<file path="src/rtl/mux_sel_sequencer_pkg.sv">
// Shared definitions for the pattern-playback sequencer that feeds the 7:1 bit-select mux.
// FSM encoding, pattern width and the last select index played in a pass.
package mux_sel_sequencer_pkg;

   typedef enum logic [1:0] {
      ST_IDLE = 2'd0,
      ST_RUN  = 2'd1,
      ST_DONE = 2'd2
   } state_e;

   localparam int         PAT_W    = 7;
   localparam logic [2:0] SEL_LAST = 3'd6;

endpackage

</file>
<file path="src/rtl/mux_sel_sequencer_rate_divider.sv">
// Free-running rate divider: counts 0..DIV_MAX while enabled and flags the terminal count.
// tick is high for the single cycle in which the counter sits at DIV_MAX.
module rate_divider #(
   parameter int DIV_MAX = 49999999,
   parameter int DIV_W   = 26
) (
   input  logic clk,
   input  logic resetn,
   input  logic clear,
   input  logic enable,
   output logic tick
);

   logic [DIV_W-1:0] count_q;
   logic [DIV_W-1:0] count_d;
   logic             at_max;

   assign at_max = (count_q == DIV_W'(DIV_MAX));
   assign tick   = enable && at_max;

   always_comb begin
      count_d = count_q;
      if (clear) begin
         count_d = '0;
      end else if (enable) begin
         // exact-equality wrap keeps the count inside 0..DIV_MAX
         count_d = at_max ? '0 : count_q + DIV_W'(1);
      end
   end

   always_ff @(posedge clk or negedge resetn) begin
      if (!resetn) begin
         count_q <= '0;
      end else begin
         count_q <= count_d;
      end
   end

endmodule

</file>
<file path="src/rtl/mux_sel_sequencer.sv">
// Pattern-playback sequencer: holds a 7-bit word and steps the mux select 0..6 at the divided rate.
// All outputs come straight from flops, so the downstream mux sees glitch-free word/sel.
module mux_sel_sequencer
   import mux_sel_sequencer_pkg::*;
#(
   parameter int DIV_MAX = 49999999,
   parameter int DIV_W   = 26
) (
   input  logic             clk,
   input  logic             resetn,
   input  logic             load,
   input  logic [PAT_W-1:0] data,
   input  logic             start,
   input  logic             abort,
   output logic [PAT_W-1:0] word,
   output logic [2:0]       sel,
   output logic             busy,
   output logic             done
);

   state_e           state_q, state_d;
   logic [PAT_W-1:0] word_q, word_d;
   logic [2:0]       sel_q, sel_d;
   logic             busy_q, busy_d;
   logic             done_q, done_d;
   logic             div_clear;
   logic             div_enable;
   logic             tick;

   // Divider only runs in RUN; abort zeroes it on the same edge that leaves RUN.
   assign div_enable = (state_q == ST_RUN);
   assign div_clear  = (state_q != ST_RUN) || abort;

   rate_divider #(
      .DIV_MAX (DIV_MAX),
      .DIV_W   (DIV_W)
   ) u_rate_divider (
      .clk    (clk),
      .resetn (resetn),
      .clear  (div_clear),
      .enable (div_enable),
      .tick   (tick)
   );

   always_comb begin
      state_d = state_q;
      word_d  = word_q;
      sel_d   = sel_q;
      busy_d  = 1'b0;
      done_d  = 1'b0;
      case (state_q)
         ST_IDLE: begin
            sel_d = 3'd0;
            if (load) begin
               word_d = data;
            end
            if (start) begin
               state_d = ST_RUN;
               busy_d  = 1'b1;
            end
         end
         ST_RUN: begin
            busy_d = 1'b1;
            if (abort) begin
               state_d = ST_IDLE;
               sel_d   = 3'd0;
               busy_d  = 1'b0;
            end else if (tick) begin
               if (sel_q == SEL_LAST) begin
                  state_d = ST_DONE;
                  sel_d   = 3'd0;
                  busy_d  = 1'b0;
                  done_d  = 1'b1;
               end else begin
                  sel_d = sel_q + 3'd1;
               end
            end
         end
         ST_DONE: begin
            state_d = ST_IDLE;
            sel_d   = 3'd0;
         end
         default: begin
            state_d = ST_IDLE;
            sel_d   = 3'd0;
         end
      endcase
   end

   always_ff @(posedge clk or negedge resetn) begin
      if (!resetn) begin
         state_q <= ST_IDLE;
         word_q  <= '0;
         sel_q   <= 3'd0;
         busy_q  <= 1'b0;
         done_q  <= 1'b0;
      end else begin
         state_q <= state_d;
         word_q  <= word_d;
         sel_q   <= sel_d;
         busy_q  <= busy_d;
         done_q  <= done_d;
      end
   end

   assign word = word_q;
   assign sel  = sel_q;
   assign busy = busy_q;
   assign done = done_q;

endmodule

</file>
<file path="config.mk">
export PLATFORM = asap7
export DESIGN_NAME = mux_sel_sequencer
export DESIGN_NICKNAME = d
export VERILOG_FILES = /design/src/rtl/mux_sel_sequencer_pkg.sv /design/src/rtl/mux_sel_sequencer_rate_divider.sv /design/src/rtl/mux_sel_sequencer.sv
export SDC_FILE = /design/constraint.sdc
export NUM_CORES = 1
export LEC_CHECK = 0
export BUFFER_PORTS_ARGS = -buffer_cell BUFx3_ASAP7_75t_R
export CORE_MARGIN = 0.5
export CORE_UTILIZATION = 56
export CORNER = BC
export CTS_BUF_LIST = BUFx16f_ASAP7_75t_R
export CTS_CLUSTER_DIAMETER = 20
export DETAILED_ROUTE_END_ITERATION = 8
export PLACE_DENSITY = 0.85
export SYNTH_ARGS = -nofsm -noshare
export SYNTH_HDL_FRONTEND = slang
export SYNTH_HIERARCHICAL = 1
export SYNTH_MINIMUM_KEEP_SIZE = 0
export SYNTH_SLANG_ARGS = --single-unit
</file>
<file path="constraint.sdc">
# times in ps, capacitances in fF
create_clock -name clk -period 670 [get_ports clk]
set_input_delay 33.5 -clock clk [delete_from_list [all_inputs] [get_ports clk]]
set_output_delay 33.5 -clock clk [all_outputs]
set_load 10 [all_outputs]
</file>
==> results.toml, run 1 <==
[status]
status = "completed"

[pwr]
totalPowerFinal_w = 0.000209
ir_worst_vdd_v = 0.00220
p_leak_nw = 17.0
powerDensity_nw_per_um2 = 5690

[routing]
vias = 2026
drc = 0
drt-vias-per-instance = 6.39
drtIter0Drc = 33
antenna_left = 0
wl_per_cell_um = 1.52
firstDrtPassIters = 3
wirelength_um = 483

[clock_network]
cts_sinks = 40
clock_latency_ps = 32
root_buffer = "BUFx16f"
clk_pin_slew_worst_paths_ps = 10
htreeDepth = 2
cts_hold_buf = 0
clockBufferDepth = 2
cts_buffers = 5
post-cts-setup-buffers = 0
cts_tree = "done"
cts_resized = 0

[timing]
rsz0062_at_grt = "false"
fin_crit_ps = 284
setup_viol = 0
slew_viol_final = 0
worst-slew-pin-transition_ps = 97.0
clock.fmax_mhz = 3530
hold_violations = 0
slew-limit-headroom_pct = 69.7
fin_setup_tns_ps = 0
skew_ps = 3.11
fin_crit_sh_pct = 42.3

[global_routing]
gr-total-overflow = 0
grtUsageTotal_pct = 9.61
grt_start_max_net_pins = 41
grt_pass1_wl_um = 832
grt_pass1_vias = 1913

[die]
die_w_um = 8.33
rows = 27
io_pins = 24
core-area_um2 = 53.1
start_util_pct = 56.6
dieHeight_um = 8.33
die_area_um2 = 69.4

[finish]
drive_above_1_share_pct = 26.6
antennaDiodeCount = 0
fin_nets = 275
area_growth_pct = 22.1

[worst_setup_path]
critical-path-max-stage-delay_ps = 49
critical_path_class = "reg -> reg"
reg2reg_slack_ps = 386
crit_fanout = 12
worstPathRequired_ps = 688
slowest_stage = "OR3x1"
cpMostUsedCell = "INVx1"
cp_cell_sequence = "INVx1 > AND3x1 > INVx1 > NOR2x1 > OR3x1 > OR4x1 > XOR2x2 > AND2x4"
arrival_ps = 301
startpoint_type = "flip-flop"
cp-end-kind = "flip-flop"

[yosys]
synthCells = 199
ys_ff_latch = 40
async_flop_share_pct = 100
ys_seq_area_share_pct = 50.4
postSynthAreaPerCell_um2 = 0.151
yosys_warnings = 33
synth_flop_cell = "DFFASRHQNx1"
synth_cell_types = 28
syn_area_um2 = 30.1

[place]
gp_congestion = 0.566
portBuffers = 23
dp_hpwl_um = 348

[job]
max_cap_viol_count = 0

[worst_hold_path]
hold_path.class = "in -> async"
[flip-flops by register name (all words and copies together), names as in the netlist]
signal                  flops
u_rate_divider/count_q     26
word                        7
sel                         3
state_q                     2
busy                        1
done                        1
[per-stage QoR]
stage	utilization, %	setup slack [ps]	instance area (um^2)	hold slack (ps)	std cells
after CTS	69.2	388	36.8	14.5	317
after global routing	69.2	377	36.8	13.5	317
final	69.2	386	36.8	12.4	317
after global placement	65.9	396	35.0	47.0	310
after floorplan	-	408	31.8	16.6	237
after detailed placement	65.9	391	35.0	47.6	310
[cells in the mapped netlist, types with 4 or more instances]
master	n	share of area [%]
OR4x1	16	5.4
AND2x2	14	4.1
AND3x1	13	3.8
NOR2x1	15	4.4
OR5x1	7	2.7
XOR2x2	11	5.9
INVx1	21	3.1
AO21x1	7	2.0
NAND2x1	10	2.9
DFFASRHQNx1	40	50
OA21x2	4	1.4
OR3x1	14	4.1
[per-layer routing]
metal	part of all wire (%)	routed length, um	global-route usage (%)	up-vias
M1	-	-	-	767
M2	38	185	23.0	1127
M3	51	246	19.3	110
M4	7.2	35	2.31	22
M5	3.3	16	2.66	0
M6	0	0	0	0
M7	0	0	0	-
[worst paths after layout]
path	startpoint	to	cells past startpoint
max	state_q[0]$_DFFE_PN0P_	u_rate_divider/count_q[15]$_DFFE_PN0P_	8
min	resetn	u_rate_divider/count_q[22]$_DFFE_PN0P_	1
max reg2reg	state_q[0]$_DFFE_PN0P_	u_rate_divider/count_q[15]$_DFFE_PN0P_	8
min reg2reg	word[5]$_DFFE_PN0P_	word[5]$_DFFE_PN0P_	2
max in group asynchronous	resetn	u_rate_divider/count_q[7]$_DFFE_PN0P_	1
min in group clk	data[0]	word[0]$_DFFE_PN0P_	2
[final cells by class]
class / count / area [um^2]
clock buffer: 5 / 1.60
clock inverter: 2 / 0.146
fill: 252 / 16.4
inverter: 23 / 1.06
multi-input combinational: 130 / 13.4
sequential: 40 / 15.2
tap: 54 / 1.57
tie: 40 / 1.75
timing repair buffer: 23 / 2.01
[layout by cell type, fill, tap and decap left out]
cell type     n
OR4x1        16
AND2x2       14
BUFx16f       5
INVx1        21
AND5x1        2
DFFASRHQNx1  40
TIEHIx1      40
INVx4         1
XNOR2x1       1
AO32x1        2
OR2x2         2
AND3x4        1
BUFx3        23
AO21x1        7
INVx2         1
AND3x1       13
OR5x1         7
AND4x2        1
AND4x1        2
OR3x1        14
INVx3         2
XOR2x2       11
XNOR2x2       3
NAND2x1      10
NOR2x1       15
OA211x2       1
OAI21x1       3
AND2x4        1
OA21x2        4
[cells by family (layout without fill, tap and decap cells)]
kind of cell / Yosys count / count (layout) / share of synthesized area, %
compound gates: 17 / 17 / 5.72
xor+xnor: 15 / 15 / 8.04
buf+inv: 27 / 53 / 4.65
flops: 40 / 40 / 50.4
other cells: 2 / 40 / 0.291
simple gates: 98 / 98 / 30.9
[critical path, delay by kind of cell (launching register included)]
kind                      cells  cell delay (ps)
buffers and inverters         2               41
xor gates and xnor gates      1               27
and+or+nand+nor               5              150
DFF                           1               49
[power by group]
group | internal, W | switching (W) | leakage [nW]
combinational | 0.0000124 | 0.0000270 | 11.1
clock | 0.0000693 | 0.0000359 | 1.73
sequential | 0.0000609 | 0.00000328 | 4.12
Note: power is estimated with default switching activity, not from simulation.
==> inputs of run 2 (changes only) <==
--- a/config.mk
+++ b/config.mk
@@ -7,12 +7,12 @@
 export LEC_CHECK = 0
 export BUFFER_PORTS_ARGS = -buffer_cell BUFx3_ASAP7_75t_R
 export CORE_MARGIN = 0.5
-export CORE_UTILIZATION = 56
+export CORE_UTILIZATION = 53
 export CORNER = BC
 export CTS_BUF_LIST = BUFx16f_ASAP7_75t_R
 export CTS_CLUSTER_DIAMETER = 20
 export DETAILED_ROUTE_END_ITERATION = 8
-export PLACE_DENSITY = 0.85
+export PLACE_DENSITY = 0.84
 export SYNTH_ARGS = -nofsm -noshare
 export SYNTH_HDL_FRONTEND = slang
 export SYNTH_HIERARCHICAL = 1
==> constraint.sdc (replaced) <==
# times in ps, capacitances in fF
create_clock -name clk -period 260 [get_ports clk]
set_input_delay 13 -clock clk [delete_from_list [all_inputs] [get_ports clk]]
set_output_delay 13 -clock clk [all_outputs]
set_load 10 [all_outputs]
==> run 2 against run 1 <==
  * First-iteration DRC count is 27% higher
  * Worst hold slack worse by 11 ps
  * Die area is 5.0% higher
  * Setup slack worse by 380 ps
==> results.toml, run 2 (synthesized netlist as in run 1, its figures left out) <==
[worst_hold_path]
whs_path_depth = 4
hold_end = "word[5]$_DFFE_PN0P_"
hold_path.class = "in -> reg"
hold_start = "data[5]"

[finish]
final_cells = 327
layout_common_cells = "DFFASRHQNx1, TIEHIx1, BUFx3, INVx1, OR4x1"
fin_nets = 285
largest_register_ffs = 26
area_growth_pct = 24.7
drive_above_1_share_pct = 29.7
top_register = "u_rate_divider/count_q"
antennaDiodeCount = 0

[clock_network]
cts_buffers = 5
htreeDepth = 2
cts_tree = "done"
cts_resized = 0
clockBufferDepth = 2
cts_hold_buf = 8
clock_latency_ps = 32
clk_pin_slew_worst_paths_ps = 8
cts_sinks = 40
post-cts-setup-buffers = 0
root_buffer = "BUFx16f"

[die]
core-area_um2 = 54.3
io_pins = 24
rows = 27
start_util_pct = 55.4
dieHeight_um = 8.54
die_w_um = 8.54
die_area_um2 = 72.8

[worst_setup_path]
cp-end-kind = "flip-flop"
crit_fanout = 8
cp-startpoint = "state_q[0]$_DFFE_PN0P_"
r2r_start = "state_q[0]$_DFFE_PN0P_"
worstPathRequired_ps = 277
r2r_cells = 9
critical_path_class = "reg -> reg"
arrival_ps = 268
crit-reg2reg-capture = "u_rate_divider/count_q[25]$_DFFE_PN0P_"
reg2reg_slack_ps = 9
startpoint_type = "flip-flop"

[place]
gp_congestion = 0.536
post-place-ws_ps = 14.5
portBuffers = 23
dp_hpwl_um = 354
placed_cells = 312

[timing]
hold_slack_ps = 1.28
fin_setup_tns_ps = 0
layout_setup_ws_ps = 9.19
setup_viol = 0
skew_ps = 2.48
slew_viol_final = 0
fin_crit_sh_pct = 96.5
slew-limit-headroom_pct = 73.1
worst-slew-pin-transition_ps = 86.2
fin_crit_ps = 251
rsz0062_at_grt = "false"
clock.fmax_mhz = 3990
hold_violations = 0

[routing]
firstDrtPassIters = 4
vias = 2053
antenna_left = 0
wl_per_cell_um = 1.51
drtIter0Drc = 42
drc = 0
wirelength_um = 493
wl_m2_um = 184
m4_length_um = 37
wl_m3_um = 256
drt-vias-per-instance = 6.28

[global_routing]
grtUsageTotal_pct = 9.26
grt_pass1_vias = 1947
gr-total-overflow = 0
grt_start_max_net_pins = 41
grt_pass1_wl_um = 832

[pwr]
totalPowerFinal_w = 0.000544
powerDensity_nw_per_um2 = 14500
ir_worst_vdd_v = 0.00479
p_leak_nw = 17.6

[job]
max_cap_viol_count = 0

[status]
status = "completed"
[run 2: changes by cell type in the layout (fill, tap and decap cells not counted)]
cell and change:
INVx2 +1, BUFx2 +8, BUFx3 +2, INVx1 -1
[run 2: worst max-delay path, cell delays in order, from the launching register on]
cell and delay (ps):
DFFASRHQNx1 49, INVx1 12, AND3x1 23, INVx2 11
NOR2x1 19, OR3x1 41, BUFx3 24, OR4x1 30
XNOR2x1 9, AND2x2 16
[run 2: area by class of cell]
type / count / area [um^2]
tie: 40 / 1.75
fill: 242 / 16.8
tap: 54 / 1.57
multi-input combinational: 130 / 13.4
sequential: 40 / 15.2
clock buffer: 5 / 1.60
clock inverter: 2 / 0.146
inverter: 23 / 1.08
timing repair buffer: 33 / 2.77
[run 2: worst max path at each step]
stage / to / slack [ps] / depth (start not counted)
after floorplan: u_rate_divider/count_q[15]$_DFFE_PN0P_ / 11 / 9
after global routing: u_rate_divider/count_q[25]$_DFFE_PN0P_ / 5 / 9
after global placement: u_rate_divider/count_q[25]$_DFFE_PN0P_ / 20 / 9
final: u_rate_divider/count_q[25]$_DFFE_PN0P_ / 9 / 9
after CTS: u_rate_divider/count_q[25]$_DFFE_PN0P_ / 11 / 9
after detailed placement: u_rate_divider/count_q[25]$_DFFE_PN0P_ / 15 / 9
[run 2: report_power, final]
part | switching, W | total [W] | internal, W
registers | 0.00000855 | 0.000166 | 0.000157
logic | 0.0000712 | 0.000106 | 0.0000348
clock network | 0.0000941 | 0.000273 | 0.000179
total | 0.000174 | 0.000544 | 0.000370
[run 2: metrics by stage]
step,util (%),cell area [um^2]
after global routing,69.1,37.5
after detailed placement,64.8,35.2
after floorplan,-,31.8
after global placement,64.8,35.2
final,69.1,37.5
after CTS,69.1,37.5
[run 2: per-layer routing]
metal	part of all wire (%)	GRT usage, %	vias to the layer above
M1	-	-	787
M2	37	21.6	1136
M3	52	17.9	111
M4	7.5	3.44	19
M5	2.8	2.60	0
M6	0	0	0
M7	0	0	-
==> inputs of run 3 (changes only) <==
==> constraint.sdc (replaced) <==
# times in ps, capacitances in fF
create_clock -name clk -period 260 [get_ports clk]
set_input_delay 26 -clock clk [delete_from_list [all_inputs] [get_ports clk]]
set_output_delay 26 -clock clk [all_outputs]
set_load 10 [all_outputs]
==> run 3 against run 2 <==
  * Via count down 1.9%
  * Clock power is essentially flat
  * Non-clock buffer count is 8 lower
==> results.toml, run 3 (synthesized netlist as in run 1, its figures left out) <==
[routing]
firstDrtPassIters = 4
drc = 0
antenna_left = 0
wl_per_cell_um = 1.51
drt-vias-per-instance = 6.31
vias = 2013
wl_m2_um = 183
wl_m3_um = 243
m4_length_um = 39
wirelength_um = 482
drtIter0Drc = 43

[pwr]
ir_worst_vdd_v = 0.00477
p_leak_nw = 17.3
powerDensity_nw_per_um2 = 14700

[finish]
final_util_pct = 68.0
layout_common_cells = "DFFASRHQNx1, TIEHIx1, BUFx3, INVx1, OR4x1"
top_register = "u_rate_divider/count_q"
area_growth_pct = 22.8
drive_above_1_share_pct = 27.5
largest_register_ffs = 26
final_cells = 319
antennaDiodeCount = 0
fin_nets = 277

[die]
core-area_um2 = 54.3
rows = 27
start_util_pct = 55.4
io_pins = 24
die_w_um = 8.54
dieHeight_um = 8.54
die_area_um2 = 72.8

[worst_hold_path]
whs_path_depth = 2
hold_path.class = "in -> reg"

[clock_network]
htreeDepth = 2
clock_latency_ps = 32
cts_tree = "done"
clockBufferDepth = 2
clk_pin_slew_worst_paths_ps = 9
cts_buffers = 5
root_buffer = "BUFx16f"
post-cts-setup-buffers = 0
cts_hold_buf = 0
cts_resized = 0
cts_sinks = 40

[job]
max_cap_viol_count = 0

[timing]
rsz0062_at_grt = "false"
fin_crit_sh_pct = 96.6
fin_setup_tns_ps = 0
slew-limit-headroom_pct = 73.2
skew_ps = 2.30
fin_crit_ps = 251
hold_violations = 0
clock.fmax_mhz = 3980
setup_viol = 0
slew_viol_final = 0
worst-slew-pin-transition_ps = 85.8

[worst_setup_path]
reg2reg_slack_ps = 9
worstPathRequired_ps = 277
cp-end-kind = "flip-flop"
r2r_cells = 9
startpoint_type = "flip-flop"
crit_fanout = 8
arrival_ps = 268
critical_path_class = "reg -> reg"

[global_routing]
grt_pass1_vias = 1892
grtUsageTotal_pct = 9.07
grt_start_max_net_pins = 41
grt_pass1_wl_um = 815
gr-total-overflow = 0

[place]
gp_congestion = 0.536
portBuffers = 23
placed_cells = 312
dp_hpwl_um = 354

[status]
status = "completed"
[run 3: changes by cell type in the layout (fill, tap and decap cells not counted), sizes merged]
cell  delta
BUF      -8
[run 3: power breakdown]
part,total [W],switching [W],internal [W]
logic,0.000103,0.0000701,0.0000329
registers,0.000166,0.00000849,0.000157
clock network,0.000273,0.0000943,0.000179
total,0.000541,0.000173,0.000369
[run 3: worst paths after layout]
check	startpoint	end
hold reg to reg	word[5]$_DFFE_PN0P_	word[5]$_DFFE_PN0P_
max in group asynchronous	resetn	word[5]$_DFFE_PN0P_
hold / removal	data[4]	word[4]$_DFFE_PN0P_
setup reg to reg	state_q[0]$_DFFE_PN0P_	u_rate_divider/count_q[25]$_DFFE_PN0P_
min in group asynchronous	resetn	done$_DFF_PN0_
setup / recovery	state_q[0]$_DFFE_PN0P_	u_rate_divider/count_q[25]$_DFFE_PN0P_
[run 3: metrics by stage]
step                setup WS, ps  hold slack (ps)  total power, W  area [um^2]
floorplan                   11.3             9.10        0.000244         31.8
detailed placement          14.5             39.9        0.000271         35.2
global placement            19.7             39.8        0.000270         35.2
CTS                         11.3             6.39        0.000543         36.9
finish                      8.80             5.73        0.000541         36.9
global route                5.15             6.13        0.000552         36.9
[run 3: metal layers]
metal | vias to the layer above | GRT usage [%] | share of wire, %
M2 | 1106 | 21.5 | 38
M4 | 19 | 3.38 | 8.1
M1 | 771 | - | -
M7 | - | 0 | 0
M6 | 0 | 0 | 0
M5 | 0 | 2.72 | 3.3
M3 | 117 | 17.1 | 50
[run 3: area by class of cell]
type | instances | area [um^2]
Clock buffer | 5 | 1.60
Multi-Input combinational cell | 130 | 13.4
Tap cell | 54 | 1.57
Sequential cell | 40 | 15.2
Fill cell | 246 | 17.4
Timing Repair Buffer | 25 | 2.19
Tie cell | 40 | 1.75
Clock inverter | 2 | 0.146
Inverter | 23 | 1.08
[run 3: critical path: stages, from the launching register on]
cell	delay [ps]
DFFASRHQNx1	49
INVx1	12
AND3x1	23
INVx2	11
NOR2x1	19
OR3x1	41
BUFx3	25
OR4x1	30
XNOR2x1	9
AND2x2	16
